`src/rtl/gesture_pkg.sv`:
```
// Shared constants, FSM state encoding and helpers for the gesture sampler and recognizer.
package gesture_pkg;

    localparam int N_SAMPLES_DEF   = 30;
    localparam int ACC_SCALE_MUL   = 981;
    localparam int ACC_SCALE_SHIFT = 14;
    localparam logic [7:0] CHAR_UNKNOWN = 8'h3F;

    typedef enum logic [2:0] {
        IDLE     = 3'd0,
        CAPTURE  = 3'd1,
        WAIT_RES = 3'd2,
        OUTPUT   = 3'd3,
        COOLDOWN = 3'd4
    } state_t;

    // Magnitude of a signed difference; the unrepresentable -2^31 saturates to all-ones.
    function automatic logic [31:0] abs_sat(input logic signed [31:0] x);
        logic [31:0] r;
        if (x == 32'sh8000_0000) begin
            r = 32'hFFFF_FFFF;
        end else if (x < 32'sd0) begin
            r = 32'(-x);
        end else begin
            r = 32'(x);
        end
        return r;
    endfunction

endpackage

```
`src/rtl/gesture_accel_scaler.sv`:
```
// Raw MPU axis sample (16384 LSB/g) to signed m/s^2 x100; floors toward -inf.
module accel_scaler
    import gesture_pkg::*;
(
    input  logic signed [15:0] raw_accel,
    output logic signed [31:0] scaled
);

    logic signed [31:0] product_s;

    // Multiply in 32 bits (|raw| * 981 < 2^31) then arithmetic shift down.
    always_comb begin
        product_s = 32'(raw_accel) * ACC_SCALE_MUL;
        scaled    = product_s >>> ACC_SCALE_SHIFT;
    end

endmodule

```
`src/rtl/gesture_sampler.sv`:
```
// Movement-triggered sample framer feeding the gesture recognizer.
// Optional static-letter emission is enabled with `define GS_STATIC_EMIT_EN.
module gesture_sampler
    import gesture_pkg::*;
#(
    parameter int N_SAMPLES       = N_SAMPLES_DEF,
    parameter int DECIM           = 4,
    parameter int START_THRESH    = 200,
    parameter int GAP_CYCLES      = 1000000,
    parameter int TIMEOUT_CYCLES  = 4096,
    parameter int COOLDOWN_CYCLES = 64
) (
    input  logic               clk,
    input  logic               reset,
    input  logic signed [15:0] raw_accel,
    input  logic               raw_valid,
    input  logic [7:0]         letra_in,
    output logic               mov,
    output logic signed [31:0] mpu_valor,
    output logic               mpu_valid,
    output logic [7:0]         letra_base,
    input  logic               rec_ready,
    input  logic [7:0]         rec_letra,
    output logic [7:0]         out_char,
    output logic               out_valid,
    input  logic               out_ready
);

    localparam int SC_W = $clog2(N_SAMPLES + 1);
    localparam int GAP_W = $clog2(GAP_CYCLES + 1);
    localparam int TO_W = $clog2(TIMEOUT_CYCLES + 1);
    localparam int CD_W = $clog2(COOLDOWN_CYCLES + 1);
    localparam logic [31:0] THRESH_U = 32'(START_THRESH);

    state_t             state_r;
    logic signed [31:0] scaled_s;
    logic signed [31:0] diff_s;
    logic               trigger_s;
    logic signed [31:0] prev_scaled_r;
    logic               prev_ok_r;
    logic [7:0]         decim_cnt_r;
    logic [SC_W-1:0]    sample_cnt_r;
    logic [GAP_W-1:0]   gap_cnt_r;
    logic [TO_W-1:0]    wait_cnt_r;
    logic [CD_W-1:0]    cool_cnt_r;
`ifdef GS_STATIC_EMIT_EN
    logic [7:0]         hold_cnt_r;
    logic               hold_act_r;
    logic [7:0]         letra_prev_r;
`endif

    accel_scaler u_scaler (
        .raw_accel (raw_accel),
        .scaled    (scaled_s)
    );

    // Movement trigger: large step between consecutive raw samples.
    always_comb begin
        diff_s    = scaled_s - prev_scaled_r;
        trigger_s = prev_ok_r && raw_valid && (abs_sat(diff_s) >= THRESH_U);
    end

    // Main FSM with all outputs registered.
    always_ff @(posedge clk or posedge reset) begin
        if (reset) begin
            state_r       <= IDLE;
            mov           <= 1'b0;
            mpu_valid     <= 1'b0;
            mpu_valor     <= 32'sd0;
            letra_base    <= CHAR_UNKNOWN;
            out_char      <= CHAR_UNKNOWN;
            out_valid     <= 1'b0;
            prev_scaled_r <= 32'sd0;
            prev_ok_r     <= 1'b0;
            decim_cnt_r   <= 8'd0;
            sample_cnt_r  <= '0;
            gap_cnt_r     <= '0;
            wait_cnt_r    <= '0;
            cool_cnt_r    <= '0;
`ifdef GS_STATIC_EMIT_EN
            hold_cnt_r    <= 8'd0;
            hold_act_r    <= 1'b0;
            letra_prev_r  <= CHAR_UNKNOWN;
`endif
        end else begin
            mpu_valid <= 1'b0;
            case (state_r)
                IDLE: begin
                    letra_base <= letra_in;
                    if (raw_valid) begin
                        prev_scaled_r <= scaled_s;
                        prev_ok_r     <= 1'b1;
                    end
                    if (trigger_s) begin
                        // Trigger sample goes out as sample 0 together with mov.
                        state_r      <= CAPTURE;
                        mov          <= 1'b1;
                        mpu_valid    <= 1'b1;
                        mpu_valor    <= scaled_s;
                        decim_cnt_r  <= 8'd0;
                        sample_cnt_r <= SC_W'(1);
                        gap_cnt_r    <= '0;
                    end
`ifdef GS_STATIC_EMIT_EN
                    letra_prev_r <= letra_in;
                    if (trigger_s) begin
                        hold_act_r <= 1'b0;
                    end else if (letra_in != letra_prev_r) begin
                        hold_cnt_r <= 8'd0;
                        hold_act_r <= 1'b1;
                    end else if (hold_act_r && raw_valid) begin
                        if (hold_cnt_r == 8'd254) begin
                            out_char   <= letra_in;
                            out_valid  <= 1'b1;
                            hold_act_r <= 1'b0;
                            state_r    <= OUTPUT;
                        end else begin
                            hold_cnt_r <= hold_cnt_r + 8'd1;
                        end
                    end else begin
                        hold_cnt_r <= hold_cnt_r;
                    end
`endif
                end
                CAPTURE: begin
                    if (sample_cnt_r == SC_W'(N_SAMPLES)) begin
                        state_r    <= WAIT_RES;
                        wait_cnt_r <= '0;
                    end else if (raw_valid) begin
                        gap_cnt_r <= '0;
                        if (decim_cnt_r == 8'(DECIM - 1)) begin
                            decim_cnt_r  <= 8'd0;
                            mpu_valid    <= 1'b1;
                            mpu_valor    <= scaled_s;
                            sample_cnt_r <= sample_cnt_r + SC_W'(1);
                        end else begin
                            decim_cnt_r <= decim_cnt_r + 8'd1;
                        end
                    end else if (gap_cnt_r == GAP_W'(GAP_CYCLES - 1)) begin
                        // Sensor stream stalled: abandon the frame silently.
                        state_r    <= COOLDOWN;
                        mov        <= 1'b0;
                        cool_cnt_r <= '0;
                        prev_ok_r  <= 1'b0;
                    end else begin
                        gap_cnt_r <= gap_cnt_r + GAP_W'(1);
                    end
                end
                WAIT_RES: begin
                    if (rec_ready) begin
                        out_char  <= rec_letra;
                        out_valid <= 1'b1;
                        state_r   <= OUTPUT;
                    end else if (wait_cnt_r == TO_W'(TIMEOUT_CYCLES - 1)) begin
                        out_char  <= CHAR_UNKNOWN;
                        out_valid <= 1'b1;
                        state_r   <= OUTPUT;
                    end else begin
                        wait_cnt_r <= wait_cnt_r + TO_W'(1);
                    end
                end
                OUTPUT: begin
                    if (out_valid && out_ready) begin
                        out_valid  <= 1'b0;
                        mov        <= 1'b0;
                        cool_cnt_r <= '0;
                        prev_ok_r  <= 1'b0;
                        state_r    <= COOLDOWN;
                    end
                end
                COOLDOWN: begin
                    // mov low long enough for the recognizer to rewind its buffer.
                    if (cool_cnt_r == CD_W'(COOLDOWN_CYCLES - 1)) begin
                        state_r <= IDLE;
                    end else begin
                        cool_cnt_r <= cool_cnt_r + CD_W'(1);
                    end
                end
                default: begin
                    state_r   <= IDLE;
                    mov       <= 1'b0;
                    out_valid <= 1'b0;
                end
            endcase
        end
    end

endmodule

```
`config.mk`:
```
export PLATFORM = ihp-sg13g2
export DESIGN_NAME = gesture_sampler
export DESIGN_NICKNAME = d
export VERILOG_FILES = /design/src/rtl/gesture_pkg.sv /design/src/rtl/gesture_accel_scaler.sv /design/src/rtl/gesture_sampler.sv
export SDC_FILE = /design/constraint.sdc
export NUM_CORES = 1
export LEC_CHECK = 0
export BUFFER_PORTS_ARGS = -buffer_cell sg13g2_buf_2
export CAP_MARGIN = 15
export CORE_UTILIZATION = 37
export DETAILED_ROUTE_END_ITERATION = 7
export GPL_ROUTABILITY_DRIVEN = 0
export HOLD_SLACK_MARGIN = 0.03
export PLACE_DENSITY_LB_ADDON = 0.25
export SYNTH_ARGS = -nofsm -noshare
export SYNTH_HDL_FRONTEND = slang
export SYNTH_SLANG_ARGS = --single-unit
export TNS_END_PERCENT = 5
```
`constraint.sdc`:
```
create_clock -name clk -period 7.45 [get_ports clk]
set_input_delay 1.49 -clock clk [delete_from_list [all_inputs] [get_ports clk]]
set_output_delay 1.49 -clock clk [all_outputs]
set_load 0.01 [all_outputs]
```
After elaboration in Yosys (flattened, before gate mapping)
Index checks and enable logic that the tools add are counted.
Cells by class
  $add $sub $neg: 7
  $mul: 1
  magnitude comparators: 2
  equality and inequality tests: 27
  muxes and demuxes: 59
  bitwise gates (word level): 2
  reductions and logical operators: 22
Operators with widths (count)
  $mux W32: 6
  $mux W20: 4
  $pmux W32 S2: 1
  $mux W8: 6
  $pmux W20 S2: 1
  $mux W13: 3
  $mux W7: 5
  $eq A14 B32 Y1 const B: 1
  $ge A32 B8 Y1 const B: 1
  $neg A14 Y32: 1
  $mul A16 B11 Y27 const B: 1
  $ne A2 B2 Y1 const B: 13
  $pmux W13 S2: 1
  $mux W3: 8
  $reduce_and A6 Y1: 4
  $pmux W7 S3: 1
  $add A20 B1 Y20 const B: 1
  $eq A20 B20 Y1 const B: 1
  $mux W5: 4
  $pmux W8 S2: 1
  $pmux W3 S5: 1
  $lt A14 B1 Y1 const B: 1
  $sub A13 B13 Y14: 1
  $add A13 B1 Y13 const B: 1
  27 further kinds: 52
Storage, ports and cells
  bits in registers: 121
  input port bits: 37
  word-level logic and storage cells: 134

Logic depth before layout (Yosys ltp)
Gate-level depths: netlist of the first run.
  depth after elaboration: 9
  mapped depth: 39
  mapped depth without buffers: 26

Hierarchy
From an unflattened synthesis of the first run, not the netlist that was laid out.
Unflattened totals
  cell total of the unflattened synthesis: 2251
  area, all modules: 28167.0 um2
Modules (own cells, without submodules)
  gesture_sampler: times used 1, cells an instance 1244, area each 17797.1 um2
  accel_scaler: times used 1, cells an instance 1007, area each 10370.0 um2

Worst setup path after synthesis of the first run
No wires, ideal clock.
  path kind: input-to-reg
  from: input raw_accel[7]
  to: register mpu_valor[3]
  arrival: 5411 ps
  required time: 7327 ps
  slack: 1916 ps
  cell stages on the path: 35
  path buffers: 9
  cells stage by stage: buf_8 -> buf_8 -> xor2_1 -> xor2_1 -> mux2_1 -> mux4_1 -> buf_1 -> and2_1 -> mux2_1 -> or3_1 -> buf_1 -> nand4_1 -> and3_1 -> buf_1 -> a21oi_1 -> nor3_2 -> buf_8 -> nor2_1 -> a221oi_1 -> xnor2_1 -> buf_1 -> and2_1 -> a21oi_1 -> nor2_2 -> nor2_1 -> a221oi_1 -> or3_2 -> and2_1 -> nor3_1 -> o21ai_1 -> a21oi_2 -> nor4_2 -> buf_8 -> buf_16 -> mux2_1
On the way
  longest elaborated chain between the ends: 9
  elaborated cells between the ends (all ways): 16
Ends and longest elaborated chain
  start, declared: RTL line gesture_sampler.sv:15  | input logic signed [15:0] raw_accel,
  $mul A16 B11 Y27 (*): RTL line gesture_accel_scaler.sv:13  | product_s = 32'(raw_accel) * ACC_SCALE_MUL;
  $sub A13 B13 Y14: RTL line gesture_sampler.sv:59  | diff_s = scaled_s - prev_scaled_r;
  $neg A14 Y32 / $lt A14 B1 Y1 (equally long branches): RTL line gesture_pkg.sv:23, gesture_pkg.sv:22
  $mux W32: RTL line gesture_pkg.sv:22  | end else if (x < 32'sd0) begin
  $mux W32: RTL line gesture_pkg.sv:20  | if (x == 32'sh8000_0000) begin
  $ge A32 B8 Y1: RTL line gesture_sampler.sv:60  | trigger_s = prev_ok_r && raw_valid && (abs_sat(diff_s) >= THRESH_U);
  $logic_and A1 B1 Y1: RTL line gesture_sampler.sv:60
  $ne A2 B2 Y1 (no source line)
  $reduce_and A5 Y1 (no source line)
  end signal, assigned: RTL line gesture_sampler.sv:99  | mpu_valor <= scaled_s;
  end signal, assigned: RTL line gesture_sampler.sv:134  | mpu_valor <= scaled_s;
  end, declared: RTL line gesture_sampler.sv:19  | output logic signed [31:0] mpu_valor,
Every way passes the cells marked *; elsewhere a longest branch is shown, timed or not. The select of a mux whose other input is x is not followed.
A chain may end at the register's enable or synchronous reset.

Worst setup path in the final report of the first run
  from: input raw_accel[5]
  to: register gap_cnt_r[7]
On the way
  longest elaborated chain between the ends: 9
  elaborated cells between the ends (all ways): 11
Ends and longest elaborated chain
  $mul A16 B11 Y27 (*): RTL line gesture_accel_scaler.sv:13
  $sub A13 B13 Y14 (*): RTL line gesture_sampler.sv:59
  $neg A14 Y32 / $lt A14 B1 Y1 (equally long branches): RTL line gesture_pkg.sv:23, gesture_pkg.sv:22
  $mux W32: RTL line gesture_pkg.sv:22
  $mux W32 (*): RTL line gesture_pkg.sv:20
  $ge A32 B8 Y1 (*): RTL line gesture_sampler.sv:60
  $logic_and A1 B1 Y1 (*): RTL line gesture_sampler.sv:60
  $ne A2 B2 Y1 (no source line) (*)
  $reduce_and A4 Y1 (no source line) (*)
  end signal, assigned: RTL line gesture_sampler.sv:146  | gap_cnt_r <= gap_cnt_r + GAP_W'(1);
  end, declared: RTL line gesture_sampler.sv:43  | logic [GAP_W-1:0] gap_cnt_r;
Every way passes the cells marked *; elsewhere a longest branch is shown, timed or not.

==> flow_summary.ini, run 1 <==
[sta]
rsz0062_at_grt = no
tightest_slew_ns = 0.500
min_period_over_period_pct = 86.9
fmax_ghz = 0.154
relSlewSlack_pct = 80.1
finalHoldViolCount = 0
drv_fanout = 1
finalSetupViolCount = 0
hold_ws_ns = 0.275
drv_slew = 0
fin_crit_ns = 6.47
tns_ns = 0
finalClockSkew_ns = 0.0147

[floorplanning]
coreArea_um2 = 55800
die_w_um = 273
rows = 62
dieArea_um2 = 74800
die_y_um = 273
ioPinCount = 88
n_tap_cell = 0
initial_core_util_pct = 37.7

[clock_network]
numCtsBuffers = 17
clock-root-buffer = buf_8
cts.sinks = 100
postCtsSetupRepairBufs = 0
clockBufferDepth = 2
cts_tree = done
htree_levels = 4
hold_buffers = 0
cts.clk_slew.worst_paths_ns = 0.03
clk_latency_ns = 0.30
post_cts_resized = 0

[final_layout]
nNetsFinal = 1777
layout_commonest_cell = o21ai_1
diodes = 0
areaGrowthSynthToFinish_pct = 2.00
multiInputGateArea_um2 = 13600
drive_above_1_share_pct = 7.20
regArea_um2 = 4900
final_cell_mix = o21ai_1 (187), nand2_1 (181), nor2_1 (151)
nFillCells = 3673

[synthesis]
ys.flop_type = dfrbpq_1
ys.warnings.count = 1
synth_area_per_cell_um2 = 12.1
synth_top_cells_by_area = dfrbpq_1 (23%), o21ai_1 (8.1%), xnor2_1 (8.0%)
synth_top_area_share_pct = 23.3
yosys.area.top_type = dfrbpq_1
synth_seq_area_share_pct = 23.3
ys_types = 39
netlist_instances = 1739
synth_nets = 1776
syn_area_um2 = 21000
ys_ff_latch = 100

[grt]
track_usage_pct = 7.35
grt_pass1_wl_um = 68000
grt_pass1_vias = 11100
grt_max_degree = 17
grt_antenna_before_repair = 0
grt_overflow = 0

[placed_design]
numPortBuffers = 87
hpwl_um = 34600

[power]
finalPower_mw = 3.55
p_per_area_nw_per_um2 = 165
p_leak_nw = 2220
ir_drop_mv = 9.55

[critical_path]
crit_path_start_kind = primary input
cp_data_required_time_ns = 7.61
worstSetupPathType = primary input to flip-flop
slowest_delay_ns = 0.40
worst-path-max-fanout = 8
arrival_ns = 6.63
crit_path_top_delay_cell = a221oi_1
cp-end-kind = flip-flop

[detailed_routing]
vias = 11300
totalWireLength_um = 42300
firstDrtPassIters = 5
wl_per_cell_um = 24.2
vias_per_cell = 6.47
drtIter0Drc = 627
drc = 0
ant_nets = 0

[run]
drv_cap = 0

[status]
status = finished with violations
failed_checks = fanout limit

[hold_path]
hold_path_class = flip-flop to flip-flop
state kept, by name (all words and copies together) (netlist names), 3 cells and up:
name	flops
prev_scaled_r	12
letra_base	8
sample_cnt_r	5
gap_cnt_r	20
decim_cnt_r	8
cool_cnt_r	7
out_char	8
state_r	3
mpu_valor	12
wait_cnt_r	13
report_power, final:
group	switching, mW	total (mW)	internal, mW
combinational	1.19	2.03	0.839
clock	0.165	0.493	0.326
sequential	0.0725	1.02	0.947
path summary, 6_finish.rpt:
path | endpoint | slack, ns | from | cells after the start
max | gap_cnt_r[7] | 0.98 | raw_accel[5] | 29
min | cool_cnt_r[6] | 0.28 | cool_cnt_r[6] | 2
max reg2reg | gap_cnt_r[7] | 4.54 | prev_scaled_r[0] | 19
min reg2reg | cool_cnt_r[6] | 0.28 | cool_cnt_r[6] | 2
max in group asynchronous | letra_base[5] | 4.93 | reset | 6
min in group asynchronous | gap_cnt_r[4] | 1.55 | reset | 2
cell usage after synthesis (4+ instances only):
cell type	count
xnor2_1	116
mux2_1	49
buf_4	18
nand2_1	181
nand3_1	69
nor4_1	23
a22oi_1	31
nor2_2	4
nand3b_1	16
a21oi_2	5
nand4_1	20
and4_1	8
and2_1	53
a221oi_1	37
nor3_2	4
nand2b_1	45
nor2_1	151
buf_8	8
o21ai_1	187
buf_1	163
a21oi_1	100
nor2b_1	23
or4_1	8
or2_1	26
buf_2	25
and3_1	12
dfrbpq_1	100
nor3_1	54
xor2_1	44
a21o_1	39
or3_1	14
inv_1	93
layer usage:
metal	wire length (µm)	up-vias	track usage (%)
Metal3	19000	262	12.0
Metal2	21800	5152	17.9
Metal5	0	-	0
Metal4	1520	0	0.0862
Metal1	-	5911	-
worst max-delay path: cells and delay by family:
family	cells	cell delay [ns]
buf+inv	3	0.47
xor+xnor	6	1.29
compound gates	11	1.76
simple gates	9	1.61
through the flow:
| step | area [µm²] | utilization (%) | setup slack (ns) | std cells |
|---|---|---|---|---|
| 3_5_place_dp | 20600 | 37.0 | 0.746 | 1721 |
| 4_1_cts | 21500 | 38.4 | 1.08 | 1750 |
| 6_report | 21500 | 38.4 | 0.976 | 1750 |
| 2_1_floorplan | 21000 | - | 1.92 | 1739 |
| 5_1_grt | 21500 | 38.4 | 0.517 | 1750 |
| 3_3_place_gp | 20600 | 37.0 | 0.931 | 1721 |
logic make-up (layout without fill, tap and decap cells):
kind of cell	count (synthesis)	after routing	share of synthesized area, %
buf+inv	310	321	11.9
simple gates	720	720	30.1
flops	100	100	23.3
mux	50	50	4.41
compound gates	399	399	19.2
xor+xnor	160	160	11.0
layout make-up:
| cell class | instances | share of cell area [%] |
|---|---|---|
| timing repair buffer | 199 | 7.47 |
| multi-input combinational | 1329 | 63.5 |
| sequential | 100 | 22.8 |
| inverter | 93 | 2.36 |
| clock inverter | 12 | 0.304 |
| clock buffer | 17 | 3.49 |
Note: power is estimated with default switching activity, not from simulation.
==> inputs of run 2 (changes only) <==
--- a/config.mk
+++ b/config.mk
@@ -12,6 +12,7 @@
 export GPL_ROUTABILITY_DRIVEN = 0
 export HOLD_SLACK_MARGIN = 0.03
 export PLACE_DENSITY_LB_ADDON = 0.25
+export SLEW_MARGIN = 5
 export SYNTH_ARGS = -nofsm -noshare
 export SYNTH_HDL_FRONTEND = slang
 export SYNTH_SLANG_ARGS = --single-unit
==> constraint.sdc (replaced) <==
create_clock -name clk -period 6.8 [get_ports clk]
set_input_delay 1.36 -clock clk [delete_from_list [all_inputs] [get_ports clk]]
set_output_delay 1.36 -clock clk [all_outputs]
set_load 0.01 [all_outputs]
==> flow_summary.ini, run 2 (synthesis results as in run 1) <==
[status]
status = finished with violations
failed_checks = fanout limit

[sta]
tns_ns = 0
finalSetupViolCount = 0
finalHoldViolCount = 0
fmax_ghz = 0.160
drv_slew = 0
min_period_over_period_pct = 91.8
relSlewSlack_pct = 77.0
fin_ws_ns = 0.557
fin_crit_ns = 6.24
drv_fanout = 1
finalClockSkew_ns = 0.0196
tightest_slew_ns = 0.577
rsz0062_at_grt = no

[critical_path]
crit_path_start_kind = primary input
cp_top_family = simple AND/OR/NAND/NOR gates
worst-path-max-fanout = 8
slowest_delay_ns = 0.28
rr_startpoint = prev_scaled_r[0]
crit_end = mpu_valor[4]
crit_path_top_delay_cell = xnor2_1
worstSetupPathType = primary input to flip-flop
r2r_cells = 18
cp-end-kind = flip-flop
cp_data_required_time_ns = 6.97
r2r_end = mpu_valor[4]
worstSetupPathDepth = 31
r2r_slack_ns = 3.80
crit_start = raw_accel[10]
cpMostUsedCell = buf_1
arrival_ns = 6.41
cp_num_buf_inv = 5

[clock_network]
cts.sinks = 100
cts_tree = done
clockBufferDepth = 2
hold_buffers = 0
htree_levels = 4
numCtsBuffers = 17
cts.clk_slew.worst_paths_ns = 0.03
clock-root-buffer = buf_8
post_cts_resized = 0
clk_latency_ns = 0.30

[detailed_routing]
totalWireLength_um = 42400
firstDrtPassIters = 5
drtIter0Drc = 577
wl_per_cell_um = 24.2
vias = 11300
drc = 0
vias_per_cell = 6.45
ant_nets = 0

[placed_design]
numPortBuffers = 87
dp_slack_ns = 0.172
hpwl_um = 34300

[floorplanning]
dieArea_um2 = 74800
rows = 62
die_w_um = 273
die_y_um = 273
n_tap_cell = 0
initial_core_util_pct = 37.7
ioPinCount = 88
coreArea_um2 = 55800

[power]
p_leak_nw = 2230
ir_drop_mv = 4.25
p_per_area_nw_per_um2 = 181

[grt]
grt_antenna_before_repair = 0
grt_pass1_vias = 11100
grt_overflow = 0
track_usage_pct = 7.35
grt_max_degree = 17
grt_pass1_wl_um = 68100

[final_layout]
regArea_um2 = 4900
layout_commonest_cell = o21ai_1
nFillCells = 3643
top_regs = gap_cnt_r: 20 flops, wait_cnt_r: 13 flops
multiInputGateArea_um2 = 13600
largest_reg_flops = 20
areaGrowthSynthToFinish_pct = 2.26
diodes = 0
final_cell_mix = o21ai_1 (187), nand2_1 (181), nor2_1 (151)
drive_above_1_share_pct = 7.29
top_register = gap_cnt_r
nNetsFinal = 1784

[run]
drv_cap = 0

[hold_path]
hold_path_class = flip-flop to flip-flop
## run 2: cell count changes in the layout (fill, tap and decap cells not counted)
cell	previous run	this run
buf_2	87	89
buf_1	112	117
## run 2: repair_timing
action,in CTS,in global routing
setup buffers,0,6
endpoints found under the setup margin,0,26
endpoints found under the hold margin,0,0
## run 2: how the worst min path moves through the flow
stage                        start              to  slack [ns]  depth (start not counted)
floorplan            cool_cnt_r[6]   cool_cnt_r[6]        0.25                          2
global placement     cool_cnt_r[6]   cool_cnt_r[6]        0.26                          2
detailed placement  wait_cnt_r[12]  wait_cnt_r[12]        0.27                          1
CTS                 wait_cnt_r[12]  wait_cnt_r[12]        0.28                          1
global route        wait_cnt_r[12]  wait_cnt_r[12]        0.29                          1
finish              wait_cnt_r[12]  wait_cnt_r[12]        0.28                          1
## run 2: layer usage
| metal | wire length [µm] | vias to the layer above | global-route usage, % |
|---|---|---|---|
| Metal5 | 0 | - | 0 |
| Metal4 | 1450 | 0 | 0.195 |
| Metal3 | 19300 | 240 | 12.1 |
| Metal2 | 21700 | 5171 | 17.6 |
| Metal1 | - | 5924 | - |
## run 2: per-stage QoR
step	cells	util [%]	total power, mW	hold slack [ns]	cell area, µm²
finish	1757	38.5	3.89	0.276	21500
detailed placement	1722	37.0	3.35	0.269	20600
global route	1757	38.5	4.19	0.288	21500
CTS	1751	38.5	3.90	0.279	21500
floorplan	1739	-	2.99	0.252	21000
global placement	1722	37.0	3.31	0.261	20600
## run 2: power breakdown
part	switching [mW]	internal [mW]
combinational	1.30	0.922
sequential	0.0810	1.04
clock	0.183	0.358
## run 2: layout make-up
cell class                 count  area share [%]
multi-input combinational   1329            63.4
clock buffer                  17            3.48
timing repair buffer         206            7.70
clock inverter                12           0.304
sequential                   100            22.8
inverter                      93            2.35
==> inputs of run 3 (changes only) <==
--- a/config.mk
+++ b/config.mk
@@ -15,5 +15,6 @@
 export SLEW_MARGIN = 5
 export SYNTH_ARGS = -nofsm -noshare
 export SYNTH_HDL_FRONTEND = slang
+export SYNTH_HIERARCHICAL = 1
 export SYNTH_SLANG_ARGS = --single-unit
 export TNS_END_PERCENT = 5
==> flow_summary.ini, run 3 <==
[synthesis]
ys_types = 39
synth_area_per_cell_um2 = 12.5
yosys.area_share.simple_pct = 31.3
netlist_instances = 2251
ys.warnings.count = 4
synth_top_area_share_pct = 24.3
yosys.area.top_type = dfrbpq_1
synth_comb_area_leader = simple AND/OR/NAND/NOR gates
synth_xor_area_share_pct = 10.3
synth_top_cells_by_area = dfrbpq_1 (24%), xnor2_1 (7.2%), o21ai_1 (6.8%)
ys.flop_type = dfrbpq_1
ys_top_cells_by_count = nand2_1 (221), o21ai_1 (210), nor2_1 (185)
synth_nets = 2288
synth_seq_area_share_pct = 24.3
ys_ff_latch = 140
syn_area_um2 = 28200
synth_compound_area_share_pct = 19.4
muxShareOfSynthArea_pct = 5.93
synth.most_common_cell = nand2_1

[detailed_routing]
vias = 16900
vias_per_cell = 6.36
ant_nets = 0
totalWireLength_um = 62500
metal3WireLength_um = 26000
wl_per_cell_um = 23.5
drc = 0
drtIter0Drc = 1079
metal2_length_um = 33700
metal4WireLength_um = 2770
firstDrtPassIters = 5

[floorplanning]
rows = 72
n_tap_cell = 0
initial_core_util_pct = 37.6
die_y_um = 311
dieArea_um2 = 96700
ioPinCount = 88
coreArea_um2 = 75000
die_w_um = 311

[grt]
grt_antenna_before_repair = 1
grt_max_degree = 17
grt_pass1_wl_um = 99700
grt_overflow = 0
track_usage_pct = 8.22
grt_pass1_vias = 16400

[critical_path]
arrival_ns = 6.66
worst-path-max-fanout = 8
cpMostUsedCell = buf_2
crit_path_start_kind = primary input
crit_path_top_delay_cell = a221oi_1
slowest_delay_ns = 0.22
cp_data_required_time_ns = 7.06
worstSetupPathType = primary input to flip-flop
r2r_cells = 21
cp-end-kind = flip-flop

[placed_design]
dp_slack_ns = -0.163
dpl.cell_count = 2559
hpwl_um = 50800
dpl_cell_area_um2 = 30400
numPortBuffers = 87

[run]
drv_cap = 0

[power]
internal_power_mw = 4.02
ir_drop_mv = 8.45
power_frac_clock_pct = 15.1
seqPwrFrac_pct = 24.5
combPwrFrac_pct = 60.3
p_sw_share_pct = 39.7
power.switching_mw = 2.65
p_per_area_nw_per_um2 = 206
finalPower_mw = 6.68
p_leak_nw = 2800

[sta]
finalHoldViolCount = 0
relSlewSlack_pct = 78.9
drv_fanout = 1
fin_ws_ns = 0.398
finalSetupViolCount = 0
fin_crit_ns = 6.40
fmax_ghz = 0.156
min_period_over_period_pct = 94.1
tightest_slew_ns = 0.530
finalClockSkew_ns = 0.0137
drv_slew = 0

[hold_path]
holdPathStages = 1
hold_path_class = flip-flop to flip-flop

[final_layout]
areaGrowthSynthToFinish_pct = 15.3
final_area_um2 = 32500
final_cell_mix = buf_1 (379), nand2_1 (219), o21ai_1 (210)
nNetsFinal = 2690
top_regs = mpu_valor: 32 flops, prev_scaled_r: 32 flops, gap_cnt_r: 20 flops
diodes = 0
nFillCells = 4797
layout.cells.non_filler = 2663
layout_commonest_cell = buf_1
drive_above_1_share_pct = 9.76

[clock_network]
cts_tree = done
clock-root-buffer = buf_8
clockBufferDepth = 3
numCtsBuffers = 49
htree_levels = 5
cts.clk_slew.worst_paths_ns = 0.03
clk_latency_ns = 0.38
cts.sinks = 140

[status]
failed_checks = fanout limit
status = finished with violations
[run 3: power by group through the flow]
stage                     registers, mW  logic (mW)  clock network (mW)
after global placement             1.65        3.86                   0
after global routing               1.67        4.47                1.06
after floorplan                    1.61        2.78                   0
final                              1.64        4.03                1.01
after CTS                          1.64        3.93                1.02
after detailed placement           1.65        3.91                   0
[run 3: cell type report]
cell class	instances	area (µm²)	area share (%)
multi-input cells	1817	18900	58.3
flip-flops and latches	140	6860	21.1
inverters	99	553	1.70
clock buffers	49	1500	4.63
clock inverters	12	65.3	0.201
repair buffers	546	4570	14.1
[run 3: timing repair]
item,in CTS,in global routing
endpoints found under the setup margin,0,69
hold buffers,0,0
setup buffers,0,43
gates resized for setup,0,37
[run 3: per-stage QoR]
| stage | utilization (%) | TNS, ns | hold WS (ns) |
|---|---|---|---|
| after floorplan | - | 0 | 0.256 |
| after global placement | 40.6 | -5.49 | 0.271 |
| after detailed placement | 40.6 | -7.67 | 0.270 |
| after CTS | 42.7 | 0 | 0.278 |
| after global routing | 43.3 | -0.355 | 0.294 |
| final | 43.3 | 0 | 0.275 |
[run 3: critical path: cells and delay by family]
kind	cells	cell delay, ns
mux	1	0.16
simple gates	15	1.97
xor+xnor	1	0.14
buf+inv	10	1.18
compound gates	14	1.86
[run 3: final timing paths]
kind / startpoint / endpoint / slack (ns)
min in group asynchronous: reset / mpu_valor[24] / 1.37
max in group asynchronous: reset / gap_cnt_r[19] / 4.54
setup reg to reg: prev_scaled_r[0] / mpu_valor[17] / 3.77
hold / removal: cool_cnt_r[6] / cool_cnt_r[6] / 0.28
setup / recovery: raw_accel[10] / mpu_valor[17] / 0.40
hold reg to reg: cool_cnt_r[6] / cool_cnt_r[6] / 0.28
[run 3: per-layer routing]
layer   part of all wire, %  GRT usage [%]  vias up
Metal5                0.046              0        -
Metal4                  4.4          0.245        8
Metal3                   42           12.1      461
Metal2                   54           21.5     7756
Metal1                    -              -     8703
[run 3: logic make-up after synthesis]
group	Yosys count
flops	140
compound gates	529
xor+xnor	200
mux	91
buf+inv	294
simple gates	997
